`config.mk`:
```
export PLATFORM = ihp-sg13g2
export DESIGN_NAME = rgb_hue_sequencer
export DESIGN_NICKNAME = d
export VERILOG_FILES = /design/src/rtl/rgb_pkg.sv /design/src/rtl/rgb_pwm_channel.sv /design/src/rtl/rgb_hue_sequencer.sv
export SDC_FILE = /design/constraint.sdc
export NUM_CORES = 1
export LEC_CHECK = 0
export BUFFER_PORTS_ARGS = -buffer_cell sg13g2_buf_2
export CELL_PAD_IN_SITES_DETAIL_PLACEMENT = 1
export CELL_PAD_IN_SITES_GLOBAL_PLACEMENT = 1
export CORE_MARGIN = 18
export CORE_UTILIZATION = 50
export DETAILED_ROUTE_END_ITERATION = 12
export GPL_ROUTABILITY_DRIVEN = 0
export GPL_TIMING_DRIVEN = 1
export PLACE_DENSITY = 0.83
export SYNTH_ARGS = -nofsm -noshare
export SYNTH_HDL_FRONTEND = slang
export SYNTH_SLANG_ARGS = --single-unit
export TNS_END_PERCENT = 20
```
`constraint.sdc`:
```
create_clock -name clk -period 1.8 [get_ports clk]
set_input_delay 0.18 -clock clk [delete_from_list [all_inputs] [get_ports clk]]
set_output_delay 0.18 -clock clk [all_outputs]
set_load 0.005 [all_outputs]
```
`src/rtl/rgb_pkg.sv`:
```
// Shared types and constants for the RGB hue sequencer.
// The LED pins are active-low, so LED_ON is 0 and LED_OFF is 1.
package rgb_pkg;

    typedef enum logic [2:0] {
        PH_RY = 3'd0,
        PH_YG = 3'd1,
        PH_GC = 3'd2,
        PH_CB = 3'd3,
        PH_BM = 3'd4,
        PH_MR = 3'd5
    } phase_t;

    localparam logic LED_ON  = 1'b0;
    localparam logic LED_OFF = 1'b1;

    function automatic phase_t next_phase(input phase_t p);
        return (p == PH_MR) ? PH_RY : phase_t'(p + 3'd1);
    endfunction

endpackage

```
`src/rtl/rgb_pwm_channel.sv`:
```
// One PWM colour channel.
// The pin is registered and lit only while enabled and duty exceeds the shared counter.
module rgb_pwm_channel
    import rgb_pkg::*;
#(
    parameter int PWM_BITS = 8
) (
    input  logic                clk,
    input  logic                rst_n,
    input  logic                en,
    input  logic [PWM_BITS-1:0] duty,
    input  logic [PWM_BITS-1:0] pwm_cnt,
    output logic                pin
);

    always_ff @(posedge clk) begin
        if (!rst_n)
            pin <= LED_OFF;
        else
            pin <= (en && (duty > pwm_cnt)) ? LED_ON : LED_OFF;
    end

endmodule

```
`src/rtl/rgb_hue_sequencer.sv`:
```
// Colour-wheel sequencer: prescaler, ramp, phase FSM and duty mux
// that feed three PWM channels driving the active-low RGB LED.
module rgb_hue_sequencer
    import rgb_pkg::*;
#(
    parameter int PWM_BITS    = 8,
    parameter int STEP_CYCLES = 7812
) (
    input  logic       clk,
    input  logic       rst_n,
    input  logic       en,
    input  logic       restart,
    output logic       RGB_R,
    output logic       RGB_G,
    output logic       RGB_B,
    output logic [2:0] phase,
    output logic       phase_wrap
);

    localparam int                  PS_W    = (STEP_CYCLES > 1) ? $clog2(STEP_CYCLES) : 1;
    localparam logic [PS_W-1:0]     PS_LAST = PS_W'(STEP_CYCLES - 1);
    localparam logic [PWM_BITS-1:0] MAX     = '1;

    logic [PS_W-1:0]     ps_q;
    logic [PWM_BITS-1:0] r_q;
    logic [PWM_BITS-1:0] pwm_cnt;
    logic [PWM_BITS-1:0] r_inv;
    logic [PWM_BITS-1:0] duty_r;
    logic [PWM_BITS-1:0] duty_g;
    logic [PWM_BITS-1:0] duty_b;
    phase_t              phase_q;
    phase_t              phase_d;
    logic                tick;
    logic                ramp_end;

    assign tick     = en && (ps_q == PS_LAST);
    assign ramp_end = tick && (r_q == MAX);
    assign r_inv    = MAX - r_q;
    assign phase    = phase_q;

    always_ff @(posedge clk) begin
        if (!rst_n || restart)
            ps_q <= '0;
        else if (en)
            ps_q <= tick ? '0 : ps_q + 1'b1;
    end

    // The ramp wraps MAX -> 0 naturally, which coincides with the phase advance.
    always_ff @(posedge clk) begin
        if (!rst_n || restart)
            r_q <= '0;
        else if (tick)
            r_q <= r_q + 1'b1;
    end

    // The PWM counter ignores en and restart so the carrier never stalls.
    always_ff @(posedge clk) begin
        if (!rst_n)
            pwm_cnt <= '0;
        else
            pwm_cnt <= pwm_cnt + 1'b1;
    end

    always_ff @(posedge clk) begin
        if (!rst_n)
            phase_q <= PH_RY;
        else
            phase_q <= phase_d;
    end

    always_comb begin
        phase_d = phase_q;
        if (restart)
            phase_d = PH_RY;
        else if (ramp_end)
            phase_d = next_phase(phase_q);
    end

    always_ff @(posedge clk) begin
        if (!rst_n)
            phase_wrap <= 1'b0;
        else
            phase_wrap <= !restart && ramp_end && (phase_q == PH_MR);
    end

    // Each phase holds one channel full, one ramping and one dark, so colour is continuous.
    always_comb begin
        duty_r = '0;
        duty_g = '0;
        duty_b = '0;
        case (phase_q)
            PH_RY: begin duty_r = MAX;   duty_g = r_q;   end
            PH_YG: begin duty_r = r_inv; duty_g = MAX;   end
            PH_GC: begin duty_g = MAX;   duty_b = r_q;   end
            PH_CB: begin duty_g = r_inv; duty_b = MAX;   end
            PH_BM: begin duty_r = r_q;   duty_b = MAX;   end
            PH_MR: begin duty_r = MAX;   duty_b = r_inv; end
            default: ;
        endcase
    end

    rgb_pwm_channel #(.PWM_BITS(PWM_BITS)) u_red (
        .clk(clk), .rst_n(rst_n), .en(en), .duty(duty_r), .pwm_cnt(pwm_cnt), .pin(RGB_R)
    );

    rgb_pwm_channel #(.PWM_BITS(PWM_BITS)) u_green (
        .clk(clk), .rst_n(rst_n), .en(en), .duty(duty_g), .pwm_cnt(pwm_cnt), .pin(RGB_G)
    );

    rgb_pwm_channel #(.PWM_BITS(PWM_BITS)) u_blue (
        .clk(clk), .rst_n(rst_n), .en(en), .duty(duty_b), .pwm_cnt(pwm_cnt), .pin(RGB_B)
    );

endmodule
```
==> reports/results.tsv, run 1 <==
metric	value	unit
Compound-Gate Fraction of Synth Area	0.122	
Hold Slack	0.177	ns
Max Clock Skew	0.00857	ns
gr usage total	0.0764	
XOR/XNOR Fraction of Synth Area	0.131	
vias per cell	6.02	
die area	0.0191	mm2
post-synthesis average cell area	14.0	um2
Leak Pwr	241	nW
area share of the largest cell type after synthesis	0.338	
mapped cell area	0.00521	mm2
initial antenna violation count	0	
final period utilization	0.893	
Routed Antenna Nets	0	
max cap viols	0	
synth-to-layout area growth	8.11	%
Simple-Gate Fraction of Synth Area	0.313	
cell row count	26	
postcts setup bufs	0	
Worst-Margin Slew	0.311	ns
final WL	9970	um
TAP cells	0	
Placement Setup Slack	0.195	ns
Final Total Pwr	0.00155	W
starting density of the core	0.521	
die width	138	um
DRT Pass-1 Iters	4	
#FFs+latches synth	36	
pins over their fanout limit	0	
Worst Setup Start Kind	flop	
Core ar.	0.0100	mm2
Clk Tree Root Cell	buf_4	
Setup WS post-layout	0.193	ns
minimum clock period	1.61	ns
FMAX	622	MHz
Setup CP Type	reg2reg	
RSZ-0062 raised after global routing	no	
critical path peak fanout	8	
vias	2644	
Final Hold Fails	0	
total gr overflow	0	
pin count of the biggest net entering global routing	9	
Final Slew Violations	0	
Syn. warnings	1	
Slew headroom	0.876	
WL per Instance	22.7	um
layout cell share with drive strength beyond 1	0.0615	
clk sinks	36	
Worst Setup End Kind	flop	
Skew-Pair Late Insertion Delay	0.23	ns
TritonCTS Buffers	9	
worst hold stages	3	
global-route wire length before repair	16800	um
sequential share of the synthesized area	0.338	
DRC	0	
worst r2r path cells	9	
TritonCTS clock tree	done	
setup TNS	0	ns
outcome	finished clean	
clock tree buffer depth	2	
PD cells	275	mW/mm2
Synth area leaders	dfrbpq_1 (34%), xnor2_1 (10%), nor2_1 (7.7%), nand2_1 (3.8%), a22oi_1 (3.5%)	
IO Port Bufs	10	
Post-CTS Hold Buffers	0	
Inst Count DP	426	
Arr. time, crit path	1.73	ns
area leader, netlist	dfrbpq_1	
IO Count	11	
Worst EP required	1.92	ns
initial DRC count	177	
Final nets	441	
post-synthesis instance total	371	
H-tree levels	3	
VDD IR-drop max	5290	uV
multiplexer share of the synthesized area	0.00696	
Die H	138	um
Yosys cell types	33	
endpoints failing setup	0	
DP Wirelength	7840	um
Resized Gates After CTS	0	
antenna diode count	0	
non-filler cells, final	439	
reg-to-reg slack, setup	0.19	ns
combinational family with the most area after synthesis	simple AND/OR/NAND/NOR gates	
Worst-path clk slew	0.05	ns
Hold WC Path Type	in2reg	
number of global-route vias before repair	2761	
-- worst max-delay path: stages (launching register included) --
cell	delay [ns]
dfrbpq_1	0.23
buf_1	0.20
buf_1	0.16
nand2b_1	0.09
a22oi_1	0.17
xnor2_1	0.13
nand4_1	0.18
a21oi_1	0.10
a221oi_1	0.08
or3_1	0.15
-- layout make-up --
| cell class | count | area (um2) |
|---|---|---|
| Tie cell | 36 | 261 |
| Timing Repair Buffer | 47 | 361 |
| Clock inverter | 4 | 21.8 |
| Fill cell | 755 | 4370 |
| Inverter | 19 | 105 |
| Clock buffer | 9 | 131 |
| Sequential cell | 36 | 1760 |
| Multi-Input combinational cell | 288 | 2990 |
-- cell usage in the layout (no fill, tap or decap), types with 9 or more instances in the layout --
cell / instances
xnor2_1: 37
nor3_1: 10
nand2_1: 27
a221oi_1: 11
or2_1: 11
nor2_1: 55
nand2b_1: 10
buf_2: 11
buf_4: 9
tiehi: 36
inv_1: 22
buf_1: 36
a22oi_1: 17
nand4_1: 11
nand3_1: 13
o21ai_1: 13
xor2_1: 10
nor2b_1: 12
dfrbpq_1: 36
a21oi_1: 11
-- per-stage QoR --
stage | instance area (um2) | util
global placement | 5480 | 0.548
finish | 5630 | 0.563
floorplan | 5460 | -
CTS | 5630 | 0.563
global route | 5630 | 0.563
detailed placement | 5480 | 0.548
-- final timing paths --
path	from	end
max	phase[2]	u_red.pin
min	en	ps_q[0]
max reg2reg	phase[2]	u_red.pin
min reg2reg	ps_q[11]	ps_q[11]
-- cells by family (layout without fill, tap and decap cells) --
family / count (synthesis) / count (layout)
and+or+nand+nor: 181 / 181
other: 1 / 36
xor gates and xnor gates: 47 / 47
buffers and inverters: 46 / 79
AOI/OAI and AO/OA: 58 / 58
DFF: 36 / 36
muxes: 2 / 2
-- synth_stat cells (all sizes together) --
library cell / n
nor2: 55
xnor2: 37
dfrbpq: 36
buf: 27
nand2: 27
inv: 19
a22oi: 17
nand3: 13
nor2b: 13
o21ai: 13
a21oi: 11
a221oi: 11
nand4: 11
nor4: 11
or2: 11
nand2b: 10
nor3: 10
xor2: 10
a21o: 6
and2: 6
and3: 5
and4: 4
or4: 3
mux2: 2
or3: 2
tiehi: 1
-- sequential cells by signal, indices dropped and copies added, names as in the netlist --
signal	cells
pwm_cnt	8
phase_wrap	1
r_q	8
ps_q	13
u_blue.pin	1
phase	3
u_green.pin	1
u_red.pin	1
-- routing by layer --
metal,GRT usage,vias to the layer above,wire [um]
Metal1,-,1396,-
Metal2,0.209,1186,5540
Metal3,0.108,62,4090
Metal4,0.00195,0,347
Metal5,0,-,0
-- where the power goes --
part           internal [W]  total [W]  switching [W]
clock              0.000190   0.000395       0.000205
sequential          0.00108    0.00109     0.00000545
combinational     0.0000232  0.0000658      0.0000425
(Power assumes the default switching activity.)
==> run 2, diff against run 1 <==
--- a/config.mk
+++ b/config.mk
@@ -14,6 +14,7 @@
 export GPL_ROUTABILITY_DRIVEN = 0
 export GPL_TIMING_DRIVEN = 1
 export PLACE_DENSITY = 0.83
+export REMOVE_ABC_BUFFERS = 1
 export SYNTH_ARGS = -nofsm -noshare
 export SYNTH_HDL_FRONTEND = slang
 export SYNTH_SLANG_ARGS = --single-unit
==> run 2 against run 1 <==
Against the previous run:
- core utilization shrank 0.18 points
- global-route usage shrank 0.19 points
- clock skew shrank 0.0015 ns
- routed wire length shrank 1.6%
- via count is essentially flat
- cell area shrank 0.32%
- highest routed layer is now Metal5
==> reports/results.tsv, run 2 (same netlist as run 1, synthesis figures left out) <==
metric	value	unit
Arr. time, crit path	1.78	ns
Worst EP required	1.92	ns
final WL	9810	um
total gr overflow	0	
global-route wire length before repair	16500	um
initial DRC count	188	
postcts setup bufs	0	
sum of buffers and inverters on the critical path	2	
WL per Instance	22.5	um
TritonCTS Buffers	9	
VDD IR-drop max	3970	uV
H-tree levels	3	
Core ar.	0.0100	mm2
max incr delay on CP	0.27	ns
DRT Pass-1 Iters	4	
Switching Power	0.000247	W
starting density of the core	0.521	
max reg flops	13	
max cap viols	0	
CP Cell Sequence	buf_1 -> buf_1 -> nor2b_1 -> a221oi_1 -> xnor2_1 -> nand4_1 -> a21oi_1 -> a221oi_1 -> or3_1	
initial antenna violation count	0	
Top delay family on crit path	compound AO/OA/AOI/OAI gates	
final core utilization	0.562	
worst hold stages	3	
reg-to-reg slack, setup	0.13	ns
Worst R2R End	u_red.pin	
Hold WC Path Type	in2reg	
Slew headroom	0.856	
clock network fraction of design power	0.252	
RSZ-0062 raised after global routing	no	
Hold Path End	ps_q[0]	
Clk Tree Root Cell	buf_4	
Worst Setup Start Kind	flop	
Regs by FF count	ps_q x13, pwm_cnt x8, r_q x8	
Worst-Margin Slew	0.360	ns
DP Wirelength	7810	um
worst r2r path cells	9	
Setup CP Type	reg2reg	
Routed Antenna Nets	0	
combinational power share	0.043	
die area	0.0191	mm2
Post-CTS Hold Buffers	0	
origin of the worst min-delay path	en	
Final nets	438	
pins over their fanout limit	0	
gr usage total	0.0745	
non-filler cells, final	436	
R2R Path Start	phase[2]	
pin count of the biggest net entering global routing	9	
die width	138	um
Resized Gates After CTS	0	
IO Count	11	
Final Hold Fails	0	
vias per cell	6.07	
setup TNS	0	ns
Skew-Pair Late Insertion Delay	0.23	ns
synth-to-layout area growth	7.76	%
IO Port Bufs	10	
Routed Metal3 length	3780	um
Metal4 routed wirelength	281	um
FMAX	600	MHz
outcome	finished clean	
clk sinks	36	
Max Clock Skew	0.00710	ns
cell row count	26	
sw frac	0.160	
DRC	0	
antenna diode count	0	
Die H	138	um
Inst Count DP	423	
wire length on Metal2	5700	um
endpoints failing setup	0	
PD cells	275	mW/mm2
layout cell share with drive strength beyond 1	0.0665	
minimum clock period	1.67	ns
most frequent cells in the layout	nor2_1 (55), xnor2_1 (37), dfrbpq_1 (36), tiehi (36), buf_1 (31)	
Leak Pwr	244	nW
register with the most flip-flops	ps_q	
Final Total Pwr	0.00154	W
Worst Setup End Kind	flop	
final period utilization	0.926	
P_int	0.00130	W
Final Slew Violations	0	
TAP cells	0	
Seq pwr share	0.705	
vias	2645	
TritonCTS clock tree	done	
number of global-route vias before repair	2689	
Worst-path clk slew	0.05	ns
critical path peak fanout	7	
most common cell after layout, fill and taps aside	nor2_1	
clock tree buffer depth	2	
CP max stage cell	a221oi_1	
## run 2: cell types whose count changed in the layout (fill, tap and decap cells not counted)
cell / before / now
buf_1: 36 / 31
buf_2: 11 / 13
## run 2: stage by stage
| stage | instance area [um2] | hold slack [ns] | setup WS [ns] |
|---|---|---|---|
| after global placement | 5460 | 0.321 | 0.238 |
| final | 5620 | 0.200 | 0.132 |
| after CTS | 5620 | 0.192 | 0.157 |
| after detailed placement | 5460 | 0.339 | 0.176 |
| after global routing | 5620 | 0.197 | 0.00699 |
| after floorplan | 5120 | 0.294 | 0.211 |
## run 2: worst max path at each step
stage                     depth (start not counted)      from        end  slack, ns
after floorplan                                   7  phase[0]  u_red.pin       0.21
after global placement                           10  phase[0]  u_red.pin       0.24
after detailed placement                         10  phase[0]  u_red.pin       0.18
after CTS                                        10  phase[0]  u_red.pin       0.16
after global routing                             10  phase[0]  u_red.pin      0.007
final                                             9  phase[2]  u_red.pin       0.13
## run 2: worst min-delay path, cell delays in order
cell and delay [ns]:
buf_2 0.09, xnor2_1 0.09, nor2_1 0.04
## run 2: power groups by stage
stage,logic (W),registers [W],clock network [W]
2_1_floorplan,0.0000393,0.00110,0
3_3_place_gp,0.0000633,0.00110,0
3_5_place_dp,0.0000652,0.00110,0
4_1_cts,0.0000654,0.00109,0.000402
5_1_grt,0.0000761,0.00109,0.000448
6_report,0.0000664,0.00109,0.000389
## run 2: cell type report
class	instances	area [um2]
Sequential cell	36	1760
Timing Repair Buffer	44	343
Multi-Input combinational cell	288	2990
Fill cell	746	4390
Clock buffer	9	131
Tie cell	36	261
Clock inverter	4	21.8
Inverter	19	105
## run 2: metal layers
metal,up-vias,share of wire,GRT usage
Metal5,-,0.0052,0
Metal4,4,0.029,0.00219
Metal3,50,0.39,0.0987
Metal2,1202,0.58,0.212
Metal1,1389,-,-
